File: src/rtl/dsi_packet_assembler.sv
// DSI packet sequencer: header {ECC,WC,DI}, masked payload beats with running CRC-16, 2-byte CRC footer.
// Header and payload beats appear 1 cycle after accept; a single output register holds its beat stable while stalled.
module dsi_packet_assembler #(
  parameter logic [15:0] CRC_INIT = 16'hFFFF,
  parameter logic [15:0] MAX_WC   = 16'hFFFF
) (
  input  logic        clk,
  input  logic        reset_n,
  input  logic        i_cmd_valid,
  output logic        o_cmd_ready,
  input  logic        i_cmd_long,
  input  logic [7:0]  i_cmd_data_id,
  input  logic [15:0] i_cmd_word_count,
  input  logic        i_pld_valid,
  output logic        o_pld_ready,
  input  logic [31:0] i_pld_data,
  output logic        o_out_valid,
  input  logic        i_out_ready,
  output logic [31:0] o_out_data,
  output logic [1:0]  o_out_bytes,
  output logic        o_out_last,
  output logic        o_busy,
  output logic        o_pkt_done
);

  typedef enum logic [1:0] {S_IDLE, S_PLD, S_FTR, S_WAIT_END} state_t;

  state_t      r_state, w_state_nxt;
  logic [15:0] r_crc, w_crc_nxt, w_crc_pld;
  logic [15:0] r_rem, w_rem_nxt;
  logic        r_out_valid, r_out_last;
  logic [31:0] r_out_data;
  logic [1:0]  r_out_bytes;
  logic        w_out_ld, w_last_hs, w_over;
  logic        w_ld, w_ld_last;
  logic [31:0] w_ld_data, w_pld_msk, w_hdr;
  logic [1:0]  w_ld_bytes;
  logic [15:0] w_wc;
  logic [2:0]  w_n;

  function automatic logic [5:0] ecc_calc(input logic [23:0] d);
    ecc_calc[0] = ^(d & 24'hF12CB7);
    ecc_calc[1] = ^(d & 24'hF2555B);
    ecc_calc[2] = ^(d & 24'h749A6D);
    ecc_calc[3] = ^(d & 24'hB8E38E);
    ecc_calc[4] = ^(d & 24'hDF03F0);
    ecc_calc[5] = ^(d & 24'hEFFC00);
  endfunction

  // Byte-wise reflected CCITT update (polynomial 0x8408), LSB of each byte first on the wire.
  function automatic logic [15:0] crc_byte(input logic [15:0] c, input logic [7:0] d);
    logic [7:0] x;
    x = d ^ c[7:0];
    x = x ^ {x[3:0], 4'h0};
    crc_byte = {x, c[15:8]} ^ {12'h000, x[7:4]} ^ {5'h00, x, 3'b000};
  endfunction

  assign w_out_ld  = !r_out_valid || i_out_ready;
  assign w_last_hs = r_out_valid && i_out_ready && r_out_last;
  assign w_over    = 17'(i_cmd_word_count) > 17'(MAX_WC);
  assign w_wc      = (i_cmd_long && w_over) ? MAX_WC : i_cmd_word_count;
  assign w_hdr     = {2'b00, ecc_calc({w_wc, i_cmd_data_id}), w_wc, i_cmd_data_id};
  assign w_n       = (r_rem >= 16'd4) ? 3'd4 : r_rem[2:0];

  always_comb begin
    w_pld_msk = '0;
    w_crc_pld = r_crc;
    for (int i = 0; i < 4; i++) begin
      if (3'(i) < w_n) begin
        w_pld_msk[8*i +: 8] = i_pld_data[8*i +: 8];
        w_crc_pld = crc_byte(w_crc_pld, i_pld_data[8*i +: 8]);
      end
    end
  end

  always_comb begin
    w_state_nxt = r_state;
    o_cmd_ready = 1'b0;
    o_pld_ready = 1'b0;
    w_ld        = 1'b0;
    w_ld_data   = '0;
    w_ld_bytes  = '0;
    w_ld_last   = 1'b0;
    w_crc_nxt   = r_crc;
    w_rem_nxt   = r_rem;
    case (r_state)
      S_IDLE: o_cmd_ready = 1'b1;
      S_PLD: begin
        o_pld_ready = w_out_ld;
        if (i_pld_valid && w_out_ld) begin
          w_ld       = 1'b1;
          w_ld_data  = w_pld_msk;
          w_ld_bytes = 2'(w_n - 3'd1);
          w_crc_nxt  = w_crc_pld;
          w_rem_nxt  = r_rem - {13'h0000, w_n};
          if (r_rem == {13'h0000, w_n}) w_state_nxt = S_FTR;
        end
      end
      S_FTR: begin
        if (w_out_ld) begin
          w_ld        = 1'b1;
          w_ld_data   = {16'h0000, r_crc};
          w_ld_bytes  = 2'd1;
          w_ld_last   = 1'b1;
          w_state_nxt = S_WAIT_END;
        end
      end
      S_WAIT_END: begin
        o_cmd_ready = i_out_ready;
        if (w_last_hs) w_state_nxt = S_IDLE;
      end
      default: w_state_nxt = S_IDLE;
    endcase
    // The header is loaded on the accept edge itself, so a command taken
    // alongside the previous footer handshake follows it with no idle beat.
    if (o_cmd_ready && i_cmd_valid) begin
      w_ld        = 1'b1;
      w_ld_data   = w_hdr;
      w_ld_bytes  = 2'd3;
      w_ld_last   = !i_cmd_long;
      w_crc_nxt   = CRC_INIT;
      w_rem_nxt   = w_wc;
      if (!i_cmd_long)       w_state_nxt = S_WAIT_END;
      else if (w_wc == '0)   w_state_nxt = S_FTR;
      else                   w_state_nxt = S_PLD;
    end
  end

  always_ff @(posedge clk or negedge reset_n) begin
    if (!reset_n) r_state <= S_IDLE;
    else          r_state <= w_state_nxt;
  end

  always_ff @(posedge clk or negedge reset_n) begin
    if (!reset_n) begin
      r_crc       <= CRC_INIT;
      r_rem       <= '0;
      r_out_valid <= 1'b0;
      r_out_data  <= '0;
      r_out_bytes <= '0;
      r_out_last  <= 1'b0;
    end else begin
      r_crc <= w_crc_nxt;
      r_rem <= w_rem_nxt;
      if (w_ld) begin
        r_out_valid <= 1'b1;
        r_out_data  <= w_ld_data;
        r_out_bytes <= w_ld_bytes;
        r_out_last  <= w_ld_last;
      end else if (i_out_ready) begin
        r_out_valid <= 1'b0;
      end
    end
  end

  assign o_out_valid = r_out_valid;
  assign o_out_data  = r_out_data;
  assign o_out_bytes = r_out_bytes;
  assign o_out_last  = r_out_last;
  assign o_busy      = (r_state != S_IDLE);
  assign o_pkt_done  = w_last_hs;

endmodule

File: config.mk
export PLATFORM = ihp-sg13g2
export DESIGN_NAME = dsi_packet_assembler
export DESIGN_NICKNAME = d
export VERILOG_FILES = /design/src/rtl/dsi_packet_assembler.sv
export SDC_FILE = /design/constraint.sdc
export NUM_CORES = 1
export LEC_CHECK = 0
export BUFFER_PORTS_ARGS = -buffer_cell sg13g2_buf_2
export CORE_MARGIN = 20
export CORE_UTILIZATION = 54
export CTS_CLUSTER_SIZE = 4
export DETAILED_ROUTE_END_ITERATION = 12
export PLACE_DENSITY_LB_ADDON = 0.2
export SYNTH_ARGS = -nofsm -noshare
export SYNTH_HDL_FRONTEND = slang
export SYNTH_SLANG_ARGS = --single-unit
File: constraint.sdc
create_clock -name clk -period 2.5 [get_ports clk]
set_input_delay 0.375 -clock clk [delete_from_list [all_inputs] [get_ports clk]]
set_output_delay 0.375 -clock clk [all_outputs]
set_load 0.02 [all_outputs]
---- Word-level counts from Yosys, hierarchy flattened ----
Index checks and enable logic that the tools add are counted.
cells by class
  reductions and logical operators ........ 22
  add/sub/neg operators ................... 2
  $lt $le $gt $ge ......................... 5
  muxes and demuxes ....................... 41
  equality and inequality tests ........... 8
  bitwise gates (word level) .............. 16
operators by type and width
  cell                                                                                  number
  16-bit 2-to-1 mux                                                                     11
  24-bit parity                                                                         6
  32-bit 2-to-1 mux                                                                     2
  32-bit one-hot mux with 2 select lines                                                1
  16-bit by 11-bit XOR with 16-bit output                                               4
  16-bit by 4-bit XOR with 16-bit output                                                4
  8-bit XOR                                                                             8
  8-bit 2-to-1 mux                                                                      4
  2-bit 2-to-1 mux                                                                      9
  16-bit by 3-bit == test with 1-bit output                                             1
  16-bit by 3-bit greater-or-equal comparator with 1-bit output, second input constant  1
  16-bit logical NOT                                                                    1
  16-bit by 3-bit subtractor with 16-bit output                                         1
  3-bit != test, second input constant                                                  4
  1-bit 2-to-1 mux                                                                      9
  2-bit nonzero test                                                                    4
  1-bit by 3-bit less-than comparator with 1-bit output, first input constant           2
  2-bit by 3-bit less-than comparator with 1-bit output, first input constant           2
  2-bit one-hot mux with 3 select lines                                                 1
  5-bit AND reduction                                                                   1
  2-bit == test, second input constant                                                  2
  1-bit logical AND                                                                     4
  1-bit one-hot mux with 2 select lines                                                 2
  2-bit one-hot mux with 2 select lines                                                 1
  8 further kinds                                                                       9
word-level totals
  input port bits ......................... 62
  flip-flop bits (word level) ............. 70
  word-level logic and storage cells ...... 101
  output and inout bits ................... 40

---- Longest topological paths before layout ----
Gate-level depths: netlist (run 1).
  word-level depth ........................ 23
  depth in mapped cells ................... 17
  gate-level depth less buffers ........... 13

---- Worst setup path before layout (run 1) ----
Ideal clock, no wire load.
  path type ............................... input to register
  from .................................... input i_pld_data[1]
  to ...................................... register r_crc[15]
  buffers on the path ..................... 0
  setup time .............................. 0.127 ns
  cell stages on the path ................. 13
  required time ........................... 2.373 ns
  data arrival time ....................... 2.414 ns
  slack ................................... -0.041 ns
  cell sequence ........................... xnor2_1 xnor2_1 xnor2_1 mux2_1 a221oi_1 or3_2 and2_2 xor2_1 mux2_1 nand4_1 xnor2_1 mux2_1 o21ai_1
between the ends
  word-level cells in the longest chain between the ends .. 21
  elaborated cells on any way between the ends .. 23
  classes of those cells .................. 7 x mux; 16 x bitwise
ends and longest elaborated chain
  element                                                                                                   RTL line  text
  from (decl)                                                                                               16        input logic [31:0] i_pld_data,
  8-bit XOR (*)                                                                                             53        x = d ^ c[7:0];
  8-bit XOR (*)                                                                                             54        x = x ^ {x[3:0], 4'h0};
  16-bit by 4-bit XOR with 16-bit output / 16-bit by 11-bit XOR with 16-bit output (equally long branches)  55        crc_byte = {x, c[15:8]} ^ {12'h000, x[7:4]} ^ {5'h00, x, 3'b000};
  16-bit by 11-bit XOR with 16-bit output (*)                                                               55
  16-bit 2-to-1 mux (*)                                                                                     69        if (3'(i) < w_n) begin
  8-bit XOR (on tied branches)                                                                              53, 54
  8-bit XOR (tied with other cells)                                                                         54
  16-bit by 11-bit XOR with 16-bit output / 16-bit 2-to-1 mux (equally long branches)                       55, 69
  [5 not listed]                                                                                            -
  8-bit XOR                                                                                                 53
  8-bit XOR                                                                                                 54
  16-bit by 4-bit XOR with 16-bit output                                                                    55
  16-bit by 11-bit XOR with 16-bit output                                                                   55
  16-bit 2-to-1 mux (*)                                                                                     69
  16-bit 2-to-1 mux (*)                                                                                     90        if (i_pld_valid && w_out_ld) begin
  16-bit 2-to-1 mux (*)                                                                                     86        case (r_state)
  16-bit 2-to-1 mux (*)                                                                                     116       if (o_cmd_ready && i_cmd_valid) begin
  to (signal assigned)                                                                                      143       r_crc <= w_crc_nxt;
  to (decl)                                                                                                 29        logic [15:0] r_crc, w_crc_nxt, w_crc_pld;
Mark *: on every way between the ends. The rest lies on a longest branch, timed or not. The select of a mux whose other input is x is not followed.
A chain may end at the register's enable or synchronous reset.

---- Worst setup path in the final report (run 1) ----
  from .................................... register r_rem[14]
  to ...................................... register r_crc[2]
between the ends
  word-level cells in the longest chain between the ends .. 22
  elaborated cells on any way between the ends .. 25
  classes of those cells .................. 5 x order compare; 8 x mux; 12 x bitwise
ends and longest elaborated chain
  element                                                            RTL line  text
  from (decl)                                                        30        logic [15:0] r_rem, w_rem_nxt;
  from (signal assigned)                                             144       r_rem <= w_rem_nxt;
  16-bit by 3-bit greater-or-equal comparator with 1-bit output (*)  63        assign w_n = (r_rem >= 16'd4) ? 3'd4 : r_rem[2:0];
  3-bit 2-to-1 mux (*)                                               63
  1-bit by 3-bit less-than comparator with 1-bit output              69
  16-bit 2-to-1 mux                                                  69
  8-bit XOR                                                          53
  8-bit XOR                                                          54
  16-bit by 4-bit XOR with 16-bit output                             55
  16-bit by 11-bit XOR with 16-bit output                            55
  [6 not listed]                                                     -
  8-bit XOR                                                          53
  8-bit XOR                                                          54
  16-bit by 4-bit XOR with 16-bit output                             55
  16-bit by 11-bit XOR with 16-bit output                            55
  16-bit 2-to-1 mux (*)                                              69
  16-bit 2-to-1 mux (*)                                              90
  16-bit 2-to-1 mux (*)                                              86
  16-bit 2-to-1 mux (*)                                              116
Marked as above.

==> flow_metrics.env, run 1 <==
export IMPL_grtUsagemetal2=0.314
export IMPL_period_needed_ns=2.60
export IMPL_worstSetupStartpoint="r_rem[14]"
export IMPL_cp_common_cell="xnor2_1"
export IMPL_cp_start_kind="register"
export IMPL_worstPathMaxFanout=4
export IMPL_crit_chain="nor4_2 -> buf_2 -> nand2_2 -> buf_8 -> o21ai_1 -> xnor2_1 -> buf_2 -> o21ai_1 -> buf_1 -> nand2_2 -> xor2_1 -> buf_1 -> a21oi_2 -> xnor2_1 -> xnor2_1 -> xnor2_1 -> buf_2 -> xor2_1 -> o21ai_1"
export IMPL_syn_inst=809
export IMPL_cts_buffers=17
export IMPL_reg2reg_from="r_rem[14]"
export IMPL_ys_ff_latch=70
export IMPL_maxCapViolCount=0
export IMPL_num_rows=37
export IMPL_cts_tree="built"
export IMPL_min_path_type="in2reg"
export IMPL_start_util=0.558
export IMPL_required_ns=2.67
export IMPL_worst_pin_slew_ns=0.357
export IMPL_routed_wl_um=33500
export IMPL_antenna_left=0
export IMPL_grt_max_degree=17
export IMPL_status="finished with violations"
export IMPL_dp_hpwl_um=26700
export IMPL_fin_crit_sh=1.04
export IMPL_ys_warnings_count=1
export IMPL_grtUsageTotal=0.127
export IMPL_n_antenna_cell=0
export IMPL_hold_path_endpoint="o_out_data[21]"
export IMPL_drive_gt1_frac=0.180
export IMPL_avgRoutedWirePerCell_um=30.1
export IMPL_grt_use_metal4=0.00361
export IMPL_core_area_sq_mm=0.0201
export IMPL_max_freq_mhz=384
export IMPL_h_tree_depth=4
export IMPL_die_h_um=184
export IMPL_gp_congestion=0.564
export IMPL_slew_violations=0
export IMPL_r2r_end="r_crc[2]"
export IMPL_cp_top_family="XOR/XNOR gates"
export IMPL_worst_r2r_path_depth=19
export IMPL_path_clk_slew_ns=0.03
export IMPL_cp_slowest_cell="dfrbpq_2"
export IMPL_syn_area_per_cell_sq_um=13.9
export IMPL_vias_per_cell=6.63
export IMPL_layoutNonFillerInstCount=1111
export IMPL_drc=0
export IMPL_drt_iter0_markers=641
export IMPL_cts_root_buf="buf_8"
export IMPL_synth_nets=871
export IMPL_grt_remaining_overflow=0
export IMPL_die_area_sq_mm=0.0340
export IMPL_endpoint_kind="register"
export IMPL_rrSetupSlack_ns=-0.10
export IMPL_dp_cells=1041
export IMPL_globalRoutemetal3Util=0.205
export IMPL_max_slew_margin=0.858
export IMPL_grt_busiest_layer="Metal2"
export IMPL_die_w_um=184
export IMPL_port_buffers=101
export IMPL_grt_pass1_vias=6977
export IMPL_hold_violations=0
export IMPL_critical_path_class="reg2reg"
export IMPL_clk_path_buf_depth=2
export IMPL_worst_slack_ns=-0.102
export IMPL_hold_depth=3
export IMPL_seq_area_frac_synth=0.305
export IMPL_clock_skew_ns=0.0179
export IMPL_critPathBufInv=6
export IMPL_grt_setup_unrepaired="true"
export IMPL_min_from="i_pld_data[21]"
export IMPL_netlist_area_sq_mm=0.0112
export IMPL_io_pins=102
export IMPL_ys_types=38
export IMPL_grt_pass1_wl_um=48500
export IMPL_violations="max-fanout violations, negative setup slack"
export IMPL_hold_buffers=0
export IMPL_dr_pass1_iters=5
export IMPL_tap_cell_count=0
export IMPL_crit_arrival_ns=2.77
export IMPL_finalSetupViolations=13
export IMPL_cts_sinks=70
export IMPL_clk_latency_ns=0.30
export IMPL_syn_to_final_growth_pct=28.5
export IMPL_vias=7364
export IMPL_nNetsFinal=1165
export IMPL_antenna_found_initial=0
export IMPL_drv_fanout=1
export IMPL_synth_main_ff_cell="dfrbpq_1"
export IMPL_cpPeakStageDelay_ns=0.19
[cells in the mapped netlist, types with 2 or more instances]
| cell | count | area [sq um] |
|---|---|---|
| or4_1 | 2 | 29.0 |
| dfrbpq_1 | 70 | 3430 |
| and4_1 | 4 | 58.1 |
| buf_4 | 2 | 29.0 |
| nand3b_1 | 5 | 63.5 |
| nand2_1 | 65 | 472 |
| nor3_1 | 17 | 154 |
| nand3_1 | 30 | 272 |
| buf_1 | 51 | 370 |
| or2_1 | 9 | 81.6 |
| nand2_2 | 2 | 21.8 |
| buf_8 | 2 | 47.2 |
| a21oi_1 | 54 | 490 |
| a22oi_1 | 36 | 391 |
| and2_1 | 11 | 99.8 |
| nor2_1 | 70 | 508 |
| inv_1 | 16 | 87.1 |
| nand4_1 | 15 | 163 |
| mux2_2 | 2 | 39.9 |
| a221oi_1 | 18 | 261 |
| buf_2 | 16 | 145 |
| nor3_2 | 2 | 32.7 |
| nor2b_1 | 4 | 36.3 |
| o21ai_1 | 74 | 671 |
| or3_1 | 7 | 88.9 |
| mux2_1 | 14 | 254 |
| and3_1 | 13 | 165 |
| xor2_1 | 39 | 566 |
| a21o_1 | 11 | 140 |
| xnor2_1 | 120 | 1740 |
| nor4_2 | 3 | 65.3 |
| nand2b_1 | 8 | 72.6 |
| nor4_1 | 12 | 131 |
[logic make-up after synthesis]
group,Yosys count,share of synthesized area
compound gates,194,0.175
xor+xnor,159,0.205
buf+inv,87,0.0604
simple gates,283,0.228
flops,70,0.305
mux,16,0.0262
[flip-flops by register name (all words and copies together) (netlist names)]
name / flops
o_out_data: 32
r_crc: 16
r_rem: 16
o_out_bytes: 2
r_state: 2
o_out_last: 1
o_out_valid: 1
[area by class of cell]
type                       count  area [sq um]
inverter                      16          87.1
timing repair buffer         346          2840
fill                         997          5700
clock inverter                10          54.4
sequential                    70          3430
clock buffer                  17           749
multi-input combinational    652          7270
[cells in the final DEF, fill, tap and decap left out, types with 7 or more instances in the layout]
| cell type | n |
|---|---|
| a21o_1 | 10 |
| a21oi_1 | 48 |
| a21oi_2 | 7 |
| a221oi_1 | 18 |
| a22oi_1 | 36 |
| and2_1 | 10 |
| and3_1 | 11 |
| buf_1 | 207 |
| buf_16 | 16 |
| buf_2 | 131 |
| dfrbpq_1 | 68 |
| inv_1 | 26 |
| mux2_1 | 13 |
| nand2_1 | 63 |
| nand2b_1 | 7 |
| nand3_1 | 30 |
| nand4_1 | 15 |
| nor2_1 | 65 |
| nor3_1 | 10 |
| nor3_2 | 9 |
| nor4_1 | 10 |
| o21ai_1 | 74 |
| or2_1 | 9 |
| or3_1 | 7 |
| xnor2_1 | 120 |
| xor2_1 | 39 |
[routing by layer]
layer	vias to the layer above	routed length (um)
Metal4	13	2280
Metal2	3439	16200
Metal3	445	14900
Metal1	3467	-
Metal5	-	114
[per-stage QoR]
stage          setup slack, ns  hold WS (ns)   util  cell area (sq um)   TNS [ns]
5_1_grt                 -0.254         0.255  0.717              14400      -2.60
6_report                -0.102         0.263  0.717              14400     -0.757
4_1_cts              -0.000700         0.247  0.700              14100  -0.000700
3_5_place_dp            -0.187         0.293  0.653              13200      -1.63
3_3_place_gp            -0.113         0.284  0.653              13200     -0.735
2_1_floorplan          -0.0220         0.267      -              11200    -0.0306
[timing repair]
item,in CTS,in global routing
setup buffers,15,32
resized for setup,5,32
pin swaps,12,50
setup endpoints to repair,14,16
[worst reg2reg max path, stage by stage, from the launching register on]
cell	delay (ns)
dfrbpq_2	0.19
nor4_2	0.14
buf_2	0.13
nand2_2	0.10
buf_8	0.11
o21ai_1	0.17
xnor2_1	0.19
buf_2	0.14
o21ai_1	0.06
buf_1	0.09
nand2_2	0.04
xor2_1	0.19
buf_1	0.13
a21oi_2	0.10
xnor2_1	0.13
xnor2_1	0.13
xnor2_1	0.12
buf_2	0.10
xor2_1	0.11
o21ai_1	0.10
[how the worst max path moves through the flow]
stage | end | depth (start not counted)
after floorplan | r_crc[15] | 13
after global placement | r_crc[15] | 16
after detailed placement | r_crc[15] | 17
after CTS | r_crc[4] | 16
after global routing | r_crc[15] | 18
final | r_crc[2] | 19
Power of run 1 is not shown: default switching activity piles up to over one toggle a cycle in this logic, so the estimate is an artifact.
==> run 2: changes to the inputs <==
--- a/config.mk
+++ b/config.mk
@@ -11,6 +11,7 @@
 export CTS_CLUSTER_SIZE = 4
 export DETAILED_ROUTE_END_ITERATION = 12
 export PLACE_DENSITY_LB_ADDON = 0.2
+export REMOVE_ABC_BUFFERS = 1
 export SYNTH_ARGS = -nofsm -noshare
 export SYNTH_HDL_FRONTEND = slang
 export SYNTH_SLANG_ARGS = --single-unit
==> run 2 against run 1 <==
Against the previous run: the flow still finishes with violations (max-fanout violations, negative setup slack); routed wire length decreased by 3.0%; largest cell class unchanged; clock skew decreased by 0.010 ns; sequential share of layout area increased by 0.13 points; critical endpoint is now r_crc[14].
==> flow_metrics.env, run 2 (same netlist as run 1, synthesis figures left out) <==
export IMPL_status="finished with violations"
export IMPL_violations="max-fanout violations, negative setup slack"
export IMPL_start_util=0.558
export IMPL_final_common_cell="buf_1"
export IMPL_port_buffers=101
export IMPL_worstPathMaxFanout=4
export IMPL_fin_crit_sh=1.02
export IMPL_period_needed_ns=2.55
export IMPL_cpPeakStageDelay_ns=0.23
export IMPL_core_area_sq_mm=0.0201
export IMPL_num_rows=37
export IMPL_grt_pass1_wl_um=48800
export IMPL_syn_to_final_growth_pct=27.8
export IMPL_cts_tree="built"
export IMPL_rrSetupSlack_ns=-0.05
export IMPL_drc=0
export IMPL_path_clk_slew_ns=0.03
export IMPL_cp_start_kind="register"
export IMPL_routed_wl_um=32500
export IMPL_worst_r2r_path_depth=17
export IMPL_slew_violations=0
export IMPL_drive_gt1_frac=0.178
export IMPL_die_w_um=184
export IMPL_h_tree_depth=4
export IMPL_hold_buffers=0
export IMPL_required_ns=2.68
export IMPL_worst_pin_slew_ns=0.476
export IMPL_antenna_left=0
export IMPL_grtUsageTotal=0.127
export IMPL_grt_max_degree=17
export IMPL_finalSetupViolations=6
export IMPL_grt_setup_unrepaired="true"
export IMPL_worstSetupStartpoint="r_rem[1]"
export IMPL_max_freq_mhz=393
export IMPL_max_slew_margin=0.810
export IMPL_maxCapViolCount=0
export IMPL_cts_sinks=70
export IMPL_hold_slack_ns=0.269
export IMPL_tap_cell_count=0
export IMPL_cts_root_buf="buf_8"
export IMPL_worst_slack_ns=-0.0451
export IMPL_avgRoutedWirePerCell_um=29.5
export IMPL_cp_common_cell="buf_1"
export IMPL_vias_per_cell=6.60
export IMPL_dp_hpwl_um=26500
export IMPL_clk_path_buf_depth=2
export IMPL_io_pins=102
export IMPL_grt_pass1_vias=6885
export IMPL_n_antenna_cell=0
export IMPL_drt_iter0_markers=700
export IMPL_gp_congestion=0.568
export IMPL_mostFrequentLayoutCells="buf_1 (196), buf_2 (127), xnor2_1 (120), o21ai_1 (74), dfrbpq_1 (68)"
export IMPL_min_path_type="in2reg"
export IMPL_cts_buffers=17
export IMPL_cp_slowest_cell="a221oi_1"
export IMPL_crit_arrival_ns=2.73
export IMPL_vias=7255
export IMPL_reg2reg_from="r_rem[1]"
export IMPL_nNetsFinal=1154
export IMPL_die_area_sq_mm=0.0340
export IMPL_cp_endpoint="r_crc[14]"
export IMPL_dr_pass1_iters=4
export IMPL_clock_skew_ns=0.00740
export IMPL_fillers=979
export IMPL_crit_chain="nor2_1 -> nand3_1 -> buf_1 -> buf_1 -> o21ai_1 -> xnor2_1 -> buf_1 -> o21ai_1 -> buf_1 -> and3_1 -> or3_1 -> a21oi_1 -> a221oi_1 -> xor2_1 -> xnor2_1 -> a221oi_1 -> a21o_1"
export IMPL_critical_path_class="reg2reg"
export IMPL_tns_ns=-0.125
export IMPL_clk_latency_ns=0.30
export IMPL_hold_violations=0
export IMPL_endpoint_kind="register"
export IMPL_die_h_um=184
export IMPL_antenna_found_initial=0
export IMPL_r2r_end="r_crc[14]"
export IMPL_largest_register_ffs=32
export IMPL_grt_remaining_overflow=0
export IMPL_drv_fanout=1
## run 2: changes by cell type in the layout (fill, tap and decap cells not counted), moves of 3 or more
cell    delta
buf_2      -4
nor3_1     +3
nor3_2     -3
buf_4      +4
buf_1     -11
## run 2: worst min-delay path by stage
stage	startpoint	endpoint	slack [ns]	depth (start not counted)
after floorplan	r_rem[15]	r_rem[15]	0.27	2
after global placement	r_rem[7]	r_rem[7]	0.29	2
after detailed placement	o_out_data[2]	o_out_data[2]	0.29	2
after CTS	i_pld_data[21]	o_out_data[21]	0.26	3
after global routing	i_pld_data[21]	o_out_data[21]	0.26	3
final	i_pld_data[21]	o_out_data[21]	0.27	3
## run 2: metal layers
layer   routed length [um]  part of all wire  track usage
Metal2               15300              0.47        0.315
Metal4                2470             0.076      0.00200
Metal3               14700              0.45        0.205
Metal5                   7           0.00022            0
## run 2: through the flow
stage	worst slack [ns]	instances	utilization	instance area, sq um
after floorplan	-0.406	738	-	10600
after global placement	-0.109	1044	0.654	13200
after detailed placement	-0.168	1044	0.654	13200
after CTS	0.000930	1081	0.700	14100
after global routing	-0.167	1100	0.713	14400
final	-0.0451	1100	0.713	14400
## run 2: layout make-up
class	count	area [sq um]	share of cell area
Inverter	16	87.1	0.00606
Clock inverter	10	54.4	0.00379
Multi-Input combinational cell	652	7250	0.505
Clock buffer	17	749	0.0522
Timing Repair Buffer	335	2790	0.194
Sequential cell	70	3430	0.239
## run 2: worst max-delay path: cells and delay by family (launching register included)
family	cells	cell delay [ns]
buf+inv	4	0.41
flops	1	0.18
xor+xnor	3	0.50
simple gates	4	0.52
compound gates	6	0.83
## run 2: timing repair
item,CTS,global route
resized for setup,9,30
setup buffers,11,20
pin swaps,19,54
endpoints found under the hold margin,0,0
setup endpoints to repair,10,16
Power of run 2 is left out for the same reason.
==> run 3: changes to the inputs <==
--- a/config.mk
+++ b/config.mk
@@ -7,7 +7,7 @@
 export LEC_CHECK = 0
 export BUFFER_PORTS_ARGS = -buffer_cell sg13g2_buf_2
 export CORE_MARGIN = 20
-export CORE_UTILIZATION = 54
+export CORE_UTILIZATION = 60
 export CTS_CLUSTER_SIZE = 4
 export DETAILED_ROUTE_END_ITERATION = 12
 export PLACE_DENSITY_LB_ADDON = 0.2
==> constraint.sdc (replaced) <==
create_clock -name clk -period 2.6 [get_ports clk]
set_input_delay 0.39 -clock clk [delete_from_list [all_inputs] [get_ports clk]]
set_output_delay 0.39 -clock clk [all_outputs]
set_load 0.05 [all_outputs]
==> run 3 against run 2 <==
Against the previous run: the run still ends with max-fanout violations, negative setup slack unresolved; hold slack got worse by 0.020 ns; first-iteration DRC count fell by 13%; non-clock buffer count shrank 28; register-to-register slack worse by 0.02 ns; critical path depth down 3; sequential share of layout area grew 1.2 points; worst setup slack got worse by 0.022 ns; sequential cell count did not move; maximum frequency decreased by 4.6%; clock-buffer cell count did not move; critical path type unchanged; largest cell class unchanged.
==> flow_metrics.env, run 3 (same netlist as run 1, synthesis figures left out) <==
export IMPL_antenna_found_initial=0
export IMPL_hold_path_endpoint="o_out_data[21]"
export IMPL_period_needed_ns=2.67
export IMPL_min_path_type="in2reg"
export IMPL_crit_arrival_ns=2.85
export IMPL_drt_iter0_markers=608
export IMPL_r2r_end="r_crc[1]"
export IMPL_wl_metal4_um=2980
export IMPL_grt_pass1_wl_um=47600
export IMPL_avgRoutedWirePerCell_um=30.2
export IMPL_cts_root_buf="buf_4"
export IMPL_port_buffers=101
export IMPL_hold_slack_ns=0.250
export IMPL_vias_per_cell=6.79
export IMPL_grt_max_degree=17
export IMPL_cp_start_kind="register"
export IMPL_metal2Wirelength_um=14500
export IMPL_start_util=0.623
export IMPL_syn_to_final_growth_pct=21.9
export IMPL_gp_congestion=0.593
export IMPL_core_area_sq_mm=0.0180
export IMPL_final_common_cell="buf_1"
export IMPL_final_util=0.760
export IMPL_cp_common_cell="xnor2_1"
export IMPL_slew_violations=0
export IMPL_layoutNonFillerInstCount=1072
export IMPL_dpl_worst_slack_ns=-0.156
export IMPL_reg2reg_from="r_rem[4]"
export IMPL_endpoint_kind="register"
export IMPL_antenna_left=0
export IMPL_dp_hpwl_um=25900
export IMPL_cts_sinks=70
export IMPL_hold_depth=3
export IMPL_clock_skew_ns=0.0113
export IMPL_n_antenna_cell=0
export IMPL_fin_crit_sh=1.03
export IMPL_h_tree_depth=4
export IMPL_cts_tree="built"
export IMPL_drive_gt1_frac=0.168
export IMPL_max_slew_margin=0.827
export IMPL_tap_cell_count=0
export IMPL_path_clk_slew_ns=0.04
export IMPL_largest_register_ffs=32
export IMPL_grtUsageTotal=0.135
export IMPL_hold_violations=0
export IMPL_grt_remaining_overflow=0
export IMPL_max_freq_mhz=375
export IMPL_num_rows=35
export IMPL_worstPathMaxFanout=6
export IMPL_finalSetupViolations=10
export IMPL_clk_path_buf_depth=2
export IMPL_die_w_um=177
export IMPL_status="finished with violations"
export IMPL_maxCapViolCount=0
export IMPL_violations="max-fanout violations, negative setup slack"
export IMPL_worst_pin_slew_ns=0.434
export IMPL_crit_chain="nor3_2 -> nand3_1 -> buf_1 -> o21ai_1 -> xnor2_1 -> xnor2_1 -> a21o_1 -> xnor2_1 -> xor2_1 -> a22oi_1 -> nor3_2 -> xnor2_1 -> xor2_1 -> o21ai_1"
export IMPL_grt_pass1_vias=6879
export IMPL_cts_buffers=17
export IMPL_cp_slowest_cell="xnor2_1"
export IMPL_min_from="i_pld_data[21]"
export IMPL_die_area_sq_mm=0.0313
export IMPL_grt_setup_unrepaired="true"
export IMPL_route_metal3_wl_um=14700
export IMPL_rrSetupSlack_ns=-0.07
export IMPL_required_ns=2.78
export IMPL_io_pins=102
export IMPL_worst_r2r_path_depth=14
export IMPL_dr_pass1_iters=5
export IMPL_critical_path_class="reg2reg"
export IMPL_clk_latency_ns=0.33
export IMPL_vias=7276
export IMPL_worst_slack_ns=-0.0667
export IMPL_nNetsFinal=1126
export IMPL_die_h_um=177
export IMPL_routed_wl_um=32400
export IMPL_mostFrequentLayoutCells="buf_1 (175), buf_2 (125), xnor2_1 (120), o21ai_1 (74)"
export IMPL_drv_fanout=1
export IMPL_drc=0
export IMPL_dp_cells=1006
export IMPL_cpPeakStageDelay_ns=0.22
## run 3: changes by cell type in the layout (fill, tap and decap cells not counted), moves of 3 or more
cell / before / now
a21oi_1: 49 / 53
a21oi_2: 6 / 2
buf_1: 196 / 175
buf_16: 16 / 0
buf_4: 8 / 5
buf_8: 5 / 19
## run 3: area by class of cell
class / instances / area, sq um
inverter: 16 / 87.1
fill: 811 / 4330
clock inverter: 10 / 54.4
clock buffer: 17 / 392
timing repair buffer: 307 / 2530
multi-input combinational: 652 / 7200
sequential: 70 / 3430
## run 3: critical path: cells and delay by family, from the launching register on
| family | cells | cell delay, ns |
|---|---|---|
| compound gates | 4 | 0.62 |
| xor+xnor | 6 | 1.08 |
| buf+inv | 1 | 0.18 |
| flops | 1 | 0.21 |
| simple gates | 3 | 0.43 |
## run 3: how the worst max path moves through the flow
| stage | from | end | slack, ns | depth (start not counted) |
|---|---|---|---|---|
| after global routing | r_rem[14] | r_crc[15] | -0.28 | 17 |
| after global placement | i_pld_data[1] | r_crc[15] | -0.09 | 15 |
| after detailed placement | i_pld_data[4] | r_crc[15] | -0.16 | 15 |
| after CTS | r_rem[13] | r_crc[12] | 0.003 | 17 |
| final | r_rem[4] | r_crc[1] | -0.07 | 14 |
| after floorplan | r_state[0] | o_out_data[0] | -0.38 | 7 |
## run 3: what timing repair did
action | CTS | global route
resized for setup | 5 | 25
endpoints found under the hold margin | 0 | 0
cloned | 0 | 0
pin swaps | 9 | 60
hold buffers | 0 | 0
endpoints found under the setup margin | 12 | 15
setup buffers | 8 | 35
## run 3: metal layers
layer	track usage	up-vias	part of all wire
Metal1	-	3384	-
Metal2	0.330	3370	0.45
Metal3	0.215	509	0.46
Metal4	0.00687	13	0.092
Metal5	0	-	0.0028
## run 3: per-stage QoR
| step | setup TNS [ns] | area [sq um] |
|---|---|---|
| CTS | 0 | 13400 |
| global placement | -0.395 | 12800 |
| floorplan | -7.35 | 10600 |
| global route | -2.45 | 13700 |
| detailed placement | -1.49 | 12800 |
| finish | -0.357 | 13700 |
Power of run 3 is left out for the same reason.
